## src/rtl/indicator_bar_driver.sv

```systemverilog
// indicator_bar_driver
//   Consumer end of the position stream. Accepts one indicator position per
//   valid/ready transfer. Keeps a ballistic bar level with instant attack and
//   timed decay, plus a peak marker with a hold time and its own decay. Drives
//   a registered thermometer-plus-peak-dot vector to the LED bar.
//
// Ports
//   Clock     in   system clock
//   Reset     in   asynchronous, active-high reset
//   i_valid   in   upstream position valid
//   i_ready   out  block can accept a position (low one cycle per transfer)
//   position  in   [4:0] indicator position, 0 = silent, clamped to SEGMENTS
//   level     out  [4:0] current bar level, 0..SEGMENTS
//   peak      out  [4:0] current peak position, never below level
//   segments  out  [SEGMENTS-1:0] bar drive, bit 0 = lowest segment
module indicator_bar_driver #(
  parameter int unsigned SEGMENTS         = 16,
  parameter int unsigned TICK_DIV         = 1000,
  parameter int unsigned DECAY_TICKS      = 4,
  parameter int unsigned HOLD_TICKS       = 50,
  parameter int unsigned PEAK_DECAY_TICKS = 8
) (
  input  logic                Clock,
  input  logic                Reset,
  input  logic                i_valid,
  output logic                i_ready,
  input  logic [4:0]          position,
  output logic [4:0]          level,
  output logic [4:0]          peak,
  output logic [SEGMENTS-1:0] segments
);

  // Counter widths, kept at least one bit wide for degenerate parameter values.
  localparam int unsigned TW = (TICK_DIV > 1) ? $clog2(TICK_DIV) : 1;
  localparam int unsigned DW = (DECAY_TICKS > 1) ? $clog2(DECAY_TICKS) : 1;
  localparam int unsigned HW = (HOLD_TICKS > 0) ? $clog2(HOLD_TICKS + 1) : 1;
  localparam int unsigned PW = (PEAK_DECAY_TICKS > 1) ? $clog2(PEAK_DECAY_TICKS) : 1;

  localparam logic [TW-1:0] TICK_LAST  = TW'(TICK_DIV - 1);
  localparam logic [DW-1:0] DECAY_LAST = DW'(DECAY_TICKS - 1);
  localparam logic [HW-1:0] HOLD_INIT  = HW'(HOLD_TICKS);
  localparam logic [PW-1:0] PDIV_LAST  = PW'(PEAK_DECAY_TICKS - 1);
  localparam logic [4:0]    SEG_MAX    = 5'(SEGMENTS);

  typedef enum logic [1:0] {
    ST_WAIT,
    ST_READY,
    ST_UPDATE
  } state_e;

  state_e              state_q, state_d;
  logic                ready_q, ready_d;
  logic [4:0]          pos_q, pos_d;
  logic [4:0]          level_q, level_d;
  logic [4:0]          peak_q, peak_d;
  logic [HW-1:0]       hold_q, hold_d;
  logic [PW-1:0]       pdiv_q, pdiv_d;
  logic [TW-1:0]       tick_cnt_q, tick_cnt_d;
  logic [DW-1:0]       decay_cnt_q, decay_cnt_d;
  logic [SEGMENTS-1:0] segments_q, segments_d;

  logic       tick;
  logic       decay_step;
  logic       apply;
  logic [4:0] dec_level;

  // Handshake FSM: WAIT opens the port once after reset, then every accepted
  // position costs one UPDATE cycle with i_ready low.
  always_comb begin
    // NOTE: every combinational output gets a default first so no path leaves it unassigned (no latch).
    state_d = state_q;
    ready_d = ready_q;
    pos_d   = pos_q;
    unique case (state_q)
      ST_WAIT: begin
        ready_d = 1'b1;
        state_d = ST_READY;
      end
      ST_READY: begin
        if (i_valid && ready_q) begin
          pos_d   = (position > SEG_MAX) ? SEG_MAX : position;
          ready_d = 1'b0;
          state_d = ST_UPDATE;
        end
      end
      ST_UPDATE: begin
        ready_d = 1'b1;
        state_d = ST_READY;
      end
      default: begin
        ready_d = 1'b0;
        state_d = ST_WAIT;
      end
    endcase
  end

  // Free-running tick prescaler and level decay divider.
  always_comb begin
    tick        = (tick_cnt_q == TICK_LAST);
    tick_cnt_d  = tick ? '0 : tick_cnt_q + 1'b1;
    decay_cnt_d = decay_cnt_q;
    decay_step  = 1'b0;
    if (tick) begin
      if (decay_cnt_q == DECAY_LAST) begin
        decay_cnt_d = '0;
        decay_step  = 1'b1;
      end else begin
        decay_cnt_d = decay_cnt_q + 1'b1;
      end
    end
  end

  // Level: decay first, then an update can only raise it (instant attack).
  always_comb begin
    apply     = (state_q == ST_UPDATE);
    dec_level = (decay_step && level_q != 5'd0) ? level_q - 5'd1 : level_q;
    level_d   = (apply && pos_q > dec_level) ? pos_q : dec_level;
  end

  // Peak: capture (equality reloads hold), else hold countdown, else stepped
  // decay. The final clamp keeps the marker at or above the new level.
  always_comb begin
    peak_d = peak_q;
    hold_d = hold_q;
    pdiv_d = pdiv_q;
    if (apply && pos_q >= peak_q) begin
      peak_d = pos_q;
      hold_d = HOLD_INIT;
      pdiv_d = '0;
    end else if (tick) begin
      if (hold_q != '0) begin
        hold_d = hold_q - 1'b1;
      end else if (pdiv_q == PDIV_LAST) begin
        pdiv_d = '0;
        peak_d = (peak_q != 5'd0) ? peak_q - 5'd1 : 5'd0;
      end else begin
        pdiv_d = pdiv_q + 1'b1;
      end
    end
    if (level_d > peak_d) begin
      peak_d = level_d;
    end
  end

  // Bar image built from the registered level/peak, so it lags them by one cycle.
  always_comb begin
    segments_d = '0;
    for (int unsigned i = 0; i < SEGMENTS; i++) begin
      segments_d[i] = (5'(i) < level_q) ||
                      (peak_q != 5'd0 && 5'(i) == peak_q - 5'd1);
    end
  end

  // NOTE: state registers use non-blocking assignments so all flops sample the same pre-edge values.
  // NOTE: everything here is plain flops (no memory arrays), so every register is cleared by the async reset.
  always_ff @(posedge Clock or posedge Reset) begin
    if (Reset) begin
      state_q     <= ST_WAIT;
      ready_q     <= 1'b0;
      pos_q       <= '0;
      level_q     <= '0;
      peak_q      <= '0;
      hold_q      <= '0;
      pdiv_q      <= '0;
      tick_cnt_q  <= '0;
      decay_cnt_q <= '0;
      segments_q  <= '0;
    end else begin
      state_q     <= state_d;
      ready_q     <= ready_d;
      pos_q       <= pos_d;
      level_q     <= level_d;
      peak_q      <= peak_d;
      hold_q      <= hold_d;
      pdiv_q      <= pdiv_d;
      tick_cnt_q  <= tick_cnt_d;
      decay_cnt_q <= decay_cnt_d;
      segments_q  <= segments_d;
    end
  end

  assign i_ready  = ready_q;
  assign level    = level_q;
  assign peak     = peak_q;
  assign segments = segments_q;

endmodule

```

## config.mk

```make
export PLATFORM = asap7
export DESIGN_NAME = indicator_bar_driver
export DESIGN_NICKNAME = d
export VERILOG_FILES = /design/src/rtl/indicator_bar_driver.sv
export SDC_FILE = /design/constraint.sdc
export NUM_CORES = 1
export LEC_CHECK = 0
export ABC_AREA = 1
export BUFFER_PORTS_ARGS = -buffer_cell BUFx2_ASAP7_75t_R
export CAP_MARGIN = 20
export CELL_PAD_IN_SITES_DETAIL_PLACEMENT = 1
export CELL_PAD_IN_SITES_GLOBAL_PLACEMENT = 1
export CORE_MARGIN = 1
export CORE_UTILIZATION = 53
export CORNER = TC
export CTS_BUF_LIST = BUFx4_ASAP7_75t_R
export DETAILED_ROUTE_END_ITERATION = 12
export PLACE_DENSITY_LB_ADDON = 0.05
export SLEW_MARGIN = 10
export SYNTH_ARGS = -nofsm -noshare
export SYNTH_HDL_FRONTEND = slang
export SYNTH_SLANG_ARGS = --single-unit
```

## constraint.sdc

```tcl
# times in ps, capacitances in fF
create_clock -name Clock -period 850 [get_ports Clock]
set_clock_uncertainty 15 [all_clocks]
set_input_delay 127.5 -clock Clock [delete_from_list [all_inputs] [get_ports Clock]]
set_output_delay 127.5 -clock Clock [all_outputs]
set_load 1 [all_outputs]
```

==> results.md, run 1 <==
- Detailed-routed wire length on M4: 79 um
- Reg2reg start: level[1]
- Die ar.: 151 um2
- Unrepaired setup endpoints after global routing: no
- First-pass GRT wire length: 1.85 mm
- Yosys cell types: 35
- Worst endpoint required time: 878 ps
- Post-synth top area share: 0.365
- Reg2Reg Depth: 15
- Combinational family with the most area after synthesis: simple AND/OR/NAND/NOR gates
- Clk root buf: BUFx4
- Fin crit share: 0.696
- M3 wire length: 601 um
- Clock buffer count from CTS: 5
- Max VDD drop: 2190 uV
- Chip Height: 12.3 um
- Placed cells: 573
- Most common cell after layout, fill and taps aside: INVx1
- Routed length on M2: 417 um
- Detailed Place HPWL: 897 um
- Slew of the pin with the lowest slew margin: 227 ps
- Yosys warnings: 1
- Fin nets: 514
- Max Clk Rate: 1.69 GHz
- Synth top area cells: DFFASRHQNx1 (36%), NAND2x1 (7.6%), NOR2x1 (7.2%)
- Hold_buf cts: 0
- ANT cells: 0
- Mean Syn Cell Area: 0.131 um2
- H-tree Lvls: 2
- Mapped Cells: 428
- CP Max Fanout: 12
- Register bit total from synthesis: 54
- Max Cap Violations: 0
- Port Buffers: 34
- Syn-to-layout area delta: 10.4%
- R2R Setup Slk: 258 ps
- CTS tree: done
- Setup Fix Bufs, Post-CTS: 0
- Clock insertion delay at the later pin of the skew report: 61 ps
- Share of cells above drive strength 1: 0.205
- Hold_ws: 45.8 ps
- Lkg Pwr: 40.7 nW
- Core area: 102 um2
- DRT Pass-1 Iters: 4
- Slew Limit Fails: 0
- CP Launch Type: register
- Power per standard cell area: 5990 nW/um2
- Via Count: 3753
- Complex-gate fraction of the synthesized area: 0.198
- Final Non-Filler Cells: 581
- HP Class: reg -> reg
- Mapped Area: 56.1 um2
- WL per Instance: 1.91 um
- Worst setup path class: reg -> reg
- Die width: 12.3 um
- IO Count: 35
- DR DRC count: 0
- Routed WL: 1.11 mm
- Clk sinks: 54
- Slew Limit Headroom: 0.291
- Initial Utilization: 0.548
- Xor-xnor portion of the synthesized cell area: 0.0286
- Largest net degree at the start of global routing: 55
- Total power: 0.000371 W
- Min Tclk post-route: 592 ps
- Fraction of the mapped netlist area in simple logic gates: 0.309
- Setup crit end: peak[1]
- Most frequent cells in the layout: INVx1 (69), DFFASRHQNx1 (54), TIEHIx1 (54)
- Placer congestion estimate: 0.554
- Worst hold start: tick_cnt_q[0]
- Adder-Cell Fraction of Synth Area: 0
- Routed Antenna Nets: 0
- Vias in the first global route: 3651
- Setup TNS Final: 0 ps
- Overall Global Routing Usage: 0.0950
- Iteration-0 DRC count of the detailed router: 67
- Hold Fails Final Rpt: 0
- Sequential cell area fraction in the yosys report: 0.365
- Outcome: finished clean
- WP data arrival: 619 ps
- Crit. End Element: register
- CTS resizes: 0
- Max Buffers Root-to-Sink: 2
- Total grt overflow: 0
- Clock Pin Slew Worst Setup and Hold Paths: 31 ps
- Row count: 37
- Top sig layer: M5
- Reg-to-Reg End: peak[1]
- Crit. Startpoint: level[1]
- Dominant cell type by area after synthesis: DFFASRHQNx1
- Final setup violation count: 0
- # fillers: 796
- Via density: 6.46
synthesized netlist by cell type, drive strengths merged:
master,number
INV,80
DFFASRHQN,54
NAND2,53
NOR2,52
OAI21,26
AO21,24
AND3,19
AOI21,19
BUF,16
NAND3,16
AND2,14
OA21,11
AO221,9
XOR2,9
AO22,6
NOR3,5
OR3,3
AND4,2
AOI22,2
OR5,2
AO32,1
OA211,1
OR2,1
OR4,1
TIEHI,1
XNOR2,1
kinds of logic after synthesis:
family	after synthesis
compound gates	99
xor+xnor	10
buf+inv	96
flops	54
other cells	1
simple gates	168
critical path, stage by stage, from the launching register on:
cell and delay, ps:
DFFASRHQNx1 105, NAND3x2 51, OAI21x1 66, INVx11 31
AOI21x1 27, INVx2 16, AOI21x1 17, NOR2x2 17
AOI21x1 18, AOI21x1 58, NAND2x1 30, AOI21x1 21
NOR2x1 22, NAND3x1 39, NAND3x1 20, NAND2x1 14
how the worst min path moves through the flow:
| stage | end | slack, ps | depth (start not counted) |
|---|---|---|---|
| after global placement | tick_cnt_q[0] | 43 | 0 |
| after global routing | tick_cnt_q[0] | 47 | 0 |
| after detailed placement | tick_cnt_q[0] | 44 | 0 |
| after CTS | tick_cnt_q[0] | 46 | 0 |
| after floorplan | tick_cnt_q[0] | 42 | 0 |
| final | tick_cnt_q[0] | 46 | 0 |
power by group:
part	internal (W)	total, W	switching [W]
clock	0.0000119	0.0000361	0.0000242
sequential	0.0000911	0.000114	0.0000231
combinational	0.0000903	0.000221	0.000131
total	0.000193	0.000371	0.000178
registers in the layout, summed over array words and instances, names as in the netlist:
signal       count
segments        16
tick_cnt_q      10
hold_q           6
level            5
peak             5
pos_q            5
pdiv_q           3
decay_cnt_q      2
state_q          2
area by class of cell:
| cell class | count | area [um2] | area share |
|---|---|---|---|
| Multi-Input combinational cell | 277 | 30.0 | 0.484 |
| Sequential cell | 54 | 20.5 | 0.330 |
| Inverter | 80 | 3.79 | 0.0612 |
| Timing Repair Buffer | 34 | 2.48 | 0.0400 |
| Tie cell | 54 | 2.36 | 0.0381 |
| Tap cell | 74 | 2.16 | 0.0348 |
| Clock buffer | 5 | 0.510 | 0.00823 |
| Clock inverter | 3 | 0.190 | 0.00306 |
metal layers:
layer	vias up	global-route usage
M4	13	0.0215
M3	147	0.211
M6	0	0
M5	0	0.0165
M7	-	0
M2	2125	0.210
M1	1468	-
per-stage QoR:
stage	setup slack (ps)	instance area [um2]	util
floorplan	394	58.4	-
global placement	285	61.3	0.598
detailed placement	265	61.3	0.598
CTS	259	62.0	0.605
global route	230	62.0	0.605
finish	258	62.0	0.605
Note: power is estimated with default switching activity, not from simulation.
==> run 2, diff against run 1 <==
--- a/config.mk
+++ b/config.mk
@@ -11,7 +11,7 @@
 export CELL_PAD_IN_SITES_DETAIL_PLACEMENT = 1
 export CELL_PAD_IN_SITES_GLOBAL_PLACEMENT = 1
 export CORE_MARGIN = 1
-export CORE_UTILIZATION = 53
+export CORE_UTILIZATION = 50
 export CORNER = TC
 export CTS_BUF_LIST = BUFx4_ASAP7_75t_R
 export DETAILED_ROUTE_END_ITERATION = 12
==> constraint.sdc (replaced) <==
# times in ps, capacitances in fF
create_clock -name Clock -period 580 [get_ports Clock]
set_clock_uncertainty 15 [all_clocks]
set_input_delay 87 -clock Clock [delete_from_list [all_inputs] [get_ports Clock]]
set_output_delay 87 -clock Clock [all_outputs]
set_load 1 [all_outputs]
==> results.md, run 2 (synthesis gave the netlist of run 1 again) <==
- Chip Height: 12.6 um
- Crit path max-delay family: simple AND/OR/NAND/NOR gates
- Top cell by count, worst path: NAND2x1
- Fin crit share: 0.957
- Syn-to-layout area delta: 11.5%
- # fillers: 810
- DR DRC count: 0
- Clk sinks: 54
- NetSw: 0.000262 W
- Max VDD drop: 3710 uV
- Placed cells: 581
- Total grt overflow: 0
- Worst setup path class: reg -> reg
- Clock Pin Slew Worst Setup and Hold Paths: 30 ps
- Initial Utilization: 0.519
- R2R Setup Slk: 25 ps
- CP Launch Type: register
- Most frequent cells in the layout: INVx1 (69), DFFASRHQNx1 (54), TIEHIx1 (54)
- Via Count: 3834
- WHS Endpoint: pos_q[3]
- Worst hold start: position[3]
- Critical path, cell by cell: NAND2x1 -> OAI21x1 -> BUFx3 -> NOR2x1 -> NAND2x1 -> AND3x2 -> AOI21x1 -> AOI21x1 -> NAND2x1 -> AOI21x1 -> NOR2x1 -> NAND3x1 -> NAND3x1 -> NAND2x1
- Reg2reg start: level[4]
- First-pass GRT wire length: 1.84 mm
- M2 GRT Util: 0.204
- IO Count: 35
- Fin nets: 520
- WL per Instance: 1.90 um
- Clock power share: 0.096
- Cell area after layout: 62.6 um2
- ANT cells: 0
- Largest net degree at the start of global routing: 55
- Power per standard cell area: 8810 nW/um2
- DRT Pass-1 Iters: 5
- Slew Limit Fails: 0
- Lkg Pwr: 41.6 nW
- Cell count along the critical path: 14
- Total power: 0.000551 W
- Worst Path Buf+Inv: 1
- Core area: 108 um2
- Outcome: finished clean
- Crit path max-delay cell type: DFFASRHQNx1
- Busiest grt layer: M2
- Worst endpoint required time: 607 ps
- Reg-to-Reg End: peak[2]
- Unrepaired setup endpoints after global routing: no
- Row count: 38
- Max Buffers Root-to-Sink: 2
- Slowest stage delay, CP: 78 ps
- Slew Limit Headroom: 0.269
- Placer congestion estimate: 0.553
- WP data arrival: 583 ps
- Max Clk Rate: 1.80 GHz
- Hold_buf cts: 0
- Internal power: 0.000289 W
- Clock buffer count from CTS: 5
- CTS resizes: 0
- Min Tclk post-route: 555 ps
- Max Cap Violations: 0
- Crit. End Element: register
- Global Route M4 Usage: 0.0175
- Die width: 12.6 um
- Final setup violation count: 0
- Sequential share of power: 0.284
- Reg2Reg Depth: 14
- Hold Crit Depth: 2
- Dpl cell area: 61.9 um2
- Routed WL: 1.12 mm
- Final Non-Filler Cells: 589
- CTS tree: done
- Slew of the pin with the lowest slew margin: 234 ps
- CP Max Fanout: 12
- Routed Antenna Nets: 0
- Detailed Place HPWL: 919 um
- Die ar.: 159 um2
- Clock insertion delay at the later pin of the skew report: 60 ps
- Setup Fix Bufs, Post-CTS: 0
- HP Class: in -> reg
- Hold Fails Final Rpt: 0
- Setup TNS Final: 0 ps
- H-tree Lvls: 2
- Logic gate share of total power: 0.620
- Clk root buf: BUFx4
- Share of cells above drive strength 1: 0.214
- Via density: 6.51
- Iteration-0 DRC count of the detailed router: 93
- Largest register FFs: 16
- M3 Usage GRT: 0.188
- Overall Global Routing Usage: 0.0880
- Most common cell after layout, fill and taps aside: INVx1
- Sw Ratio: 0.476
- Vias in the first global route: 3736
- Port Buffers: 34
run 2: final cells by class:
| cell class | count | area, um2 | share of cell area |
|---|---|---|---|
| Multi-Input combinational cell | 277 | 30.0 | 0.480 |
| Sequential cell | 54 | 20.5 | 0.327 |
| Inverter | 80 | 3.79 | 0.0606 |
| Timing Repair Buffer | 40 | 3.00 | 0.0480 |
| Tie cell | 54 | 2.36 | 0.0378 |
| Tap cell | 76 | 2.22 | 0.0354 |
| Clock buffer | 5 | 0.510 | 0.00816 |
| Clock inverter | 3 | 0.190 | 0.00303 |
run 2: through the flow:
step | hold slack (ps) | utilization | setup slack, ps
final | 27.9 | 0.579 | 24.9
after floorplan | 41.9 | - | 124
after detailed placement | 44.2 | 0.573 | 30.7
after global placement | 44.0 | 0.573 | 45.2
after global routing | 24.8 | 0.579 | 7.49
after CTS | 26.8 | 0.579 | 30.3
run 2: power by group through the flow:
stage,combinational (W),clock [W],sequential [W]
after global routing,0.000361,0.0000556,0.000159
after detailed placement,0.000342,0,0.000160
after global placement,0.000338,0,0.000159
after floorplan,0.000297,0,0.000151
after CTS,0.000343,0.0000533,0.000157
final,0.000342,0.0000527,0.000156
run 2: worst register-to-register path, delay by kind of cell (launching register included):
kind | cells | stage delay (ps)
AND/OR/NAND/NOR | 9 | 226
AO/OA/AOI/OAI | 4 | 174
flip-flops | 1 | 78
buffers and inverters | 1 | 44
run 2: per-layer routing:
metal	vias to the layer above	wire length [um]
M5	0	22
M4	25	60
M1	1481	-
M6	0	0
M7	-	0
M2	2177	458
M3	151	577
run 2: worst max path at each step:
stage | start | end
floorplan | tick_cnt_q[8] | peak[0]
global placement | level[4] | peak[2]
detailed placement | level[4] | peak[3]
CTS | level[4] | peak[2]
global route | level[4] | peak[2]
finish | level[4] | peak[2]
==> run 3, diff against run 2 <==
==> constraint.sdc (replaced) <==
# times in ps, capacitances in fF
create_clock -name Clock -period 560 [get_ports Clock]
set_clock_uncertainty 15 [all_clocks]
set_input_delay 84 -clock Clock [delete_from_list [all_inputs] [get_ports Clock]]
set_output_delay 84 -clock Clock [all_outputs]
set_load 1 [all_outputs]
==> results.md, run 3 (synthesis gave the netlist of run 1 again) <==
- Setup crit end: peak[3]
- Setup TNS Final: 0 ps
- Fin nets: 523
- Max Clk Rate: 1.90 GHz
- R2R Setup Slk: 35 ps
- CP Launch Type: register
- Hold_buf cts: 0
- Global Route M4 Usage: 0.0180
- Row count: 38
- Crit. End Element: register
- Core area: 108 um2
- Placer congestion estimate: 0.553
- Via Count: 3804
- Slowest stage delay, CP: 78 ps
- Top cell by count, worst path: NAND2x1
- Busiest grt layer: M2
- Clk sinks: 54
- H-tree Lvls: 2
- Detailed Place HPWL: 920 um
- Hold_ws: 22.7 ps
- Min Tclk post-route: 525 ps
- DRT Pass-1 Iters: 5
- First-pass GRT wire length: 1.82 mm
- Syn-to-layout area delta: 12.1%
- Reg2Reg Depth: 14
- Critical path, cell by cell: NAND2x1 -> OAI21x1 -> BUFx3 -> NOR2x1 -> NAND2x1 -> AND3x2 -> AOI21x1 -> AOI21x1 -> NAND2x1 -> AOI21x1 -> NOR2x1 -> NAND3x1 -> NAND3x1 -> NAND2x1
- Worst endpoint required time: 590 ps
- Clk root buf: BUFx4
- Chip Height: 12.6 um
- CTS tree: done
- Lkg Pwr: 42.3 nW
- Unrepaired setup endpoints after global routing: no
- Largest register FFs: 16
- Total grt overflow: 0
- Slew Limit Headroom: 0.266
- Reg2reg start: level[4]
- M3 Usage GRT: 0.195
- Slew of the pin with the lowest slew margin: 235 ps
- WL per Instance: 1.90 um
- Fin crit share: 0.938
- CTS resizes: 0
- Final setup violation count: 0
- Max VDD drop: 4190 uV
- Final Non-Filler Cells: 592
- Max Cap Violations: 0
- IO Count: 35
- M2 GRT Util: 0.196
- Die ar.: 159 um2
- Power per standard cell area: 9140 nW/um2
- Clock Pin Slew Worst Setup and Hold Paths: 30 ps
- Vias in the first global route: 3687
- HP Class: in -> reg
- Outcome: finished clean
- Largest net degree at the start of global routing: 55
- Worst setup path class: reg -> reg
- Reg-to-Reg End: peak[3]
- WP data arrival: 555 ps
- Routed Antenna Nets: 0
- Port Buffers: 34
- Via density: 6.43
- Overall Global Routing Usage: 0.0881
- Area of the multi-input gates: 30.0 um2
- Crit. Startpoint: level[4]
- Clock insertion delay at the later pin of the skew report: 60 ps
- Iteration-0 DRC count of the detailed router: 46
- Slew Limit Fails: 0
- Hold Fails Final Rpt: 0
- Placed cells: 584
- Max Buffers Root-to-Sink: 2
- Setup Fix Bufs, Post-CTS: 0
- Most frequent cells in the layout: INVx1 (69), DFFASRHQNx1 (54), TIEHIx1 (54)
- FF/Latch Area: 20.5 um2
- ANT cells: 0
- CP Max Fanout: 12
- Util after Layout: 0.582
- Most common cell after layout, fill and taps aside: INVx1
- Routed WL: 1.13 mm
- Clock buffer count from CTS: 5
- Die width: 12.6 um
- # fillers: 835
- Share of cells above drive strength 1: 0.219
- Initial Utilization: 0.519
- DR DRC count: 0
- Crit path max-delay cell type: DFFASRHQNx1
==> run 3: how the worst min path moves through the flow <==
| stage | start | end | slack (ps) | cells past startpoint |
|---|---|---|---|---|
| 4_1_cts | position[0] | pos_q[0] | 23 | 2 |
| 6_report | position[1] | pos_q[1] | 23 | 2 |
| 5_1_grt | position[1] | pos_q[1] | 19 | 2 |
| 3_3_place_gp | tick_cnt_q[0] | tick_cnt_q[0] | 43 | 0 |
| 2_1_floorplan | tick_cnt_q[0] | tick_cnt_q[0] | 42 | 0 |
| 3_5_place_dp | tick_cnt_q[0] | tick_cnt_q[0] | 44 | 0 |
==> run 3: critical path: cells and delay by family, from the launching register on <==
kind / cells / cell delay [ps]
buffers and inverters: 1 / 45
AOI/OAI and AO/OA: 4 / 141
and+or+nand+nor: 9 / 226
DFF: 1 / 78
==> run 3: layout make-up <==
type	count	area share
Clock inverter	1	0.00116
Clock buffer	7	0.0114
Inverter	80	0.0603
Sequential cell	54	0.325
Tap cell	76	0.0352
Multi-Input combinational cell	277	0.477
Tie cell	54	0.0375
Timing Repair Buffer	43	0.0519
==> run 3: metrics by stage <==
step           total power, W  worst slack, ps  instance area, um2
2_1_floorplan        0.000463              104                58.4
3_3_place_gp         0.000517             47.5                62.1
3_5_place_dp         0.000521             36.8                62.1
4_1_cts              0.000578             35.9                62.9
5_1_grt              0.000600             12.8                62.9
6_report             0.000575             35.0                62.9
==> run 3: power breakdown <==
part	switching [W]	total, W	internal, W	leakage (nW)
combinational	0.000211	0.000354	0.000143	32.4
clock	0.0000345	0.0000578	0.0000233	0.912
sequential	0.0000248	0.000163	0.000138	9.07
==> run 3: layer usage <==
layer  wire length [um]  up-vias
M7                    0        -
M6                    0        0
M5                   19        0
M4                   57       20
M3                  596      139
M2                  452     2159
M1                    -     1486
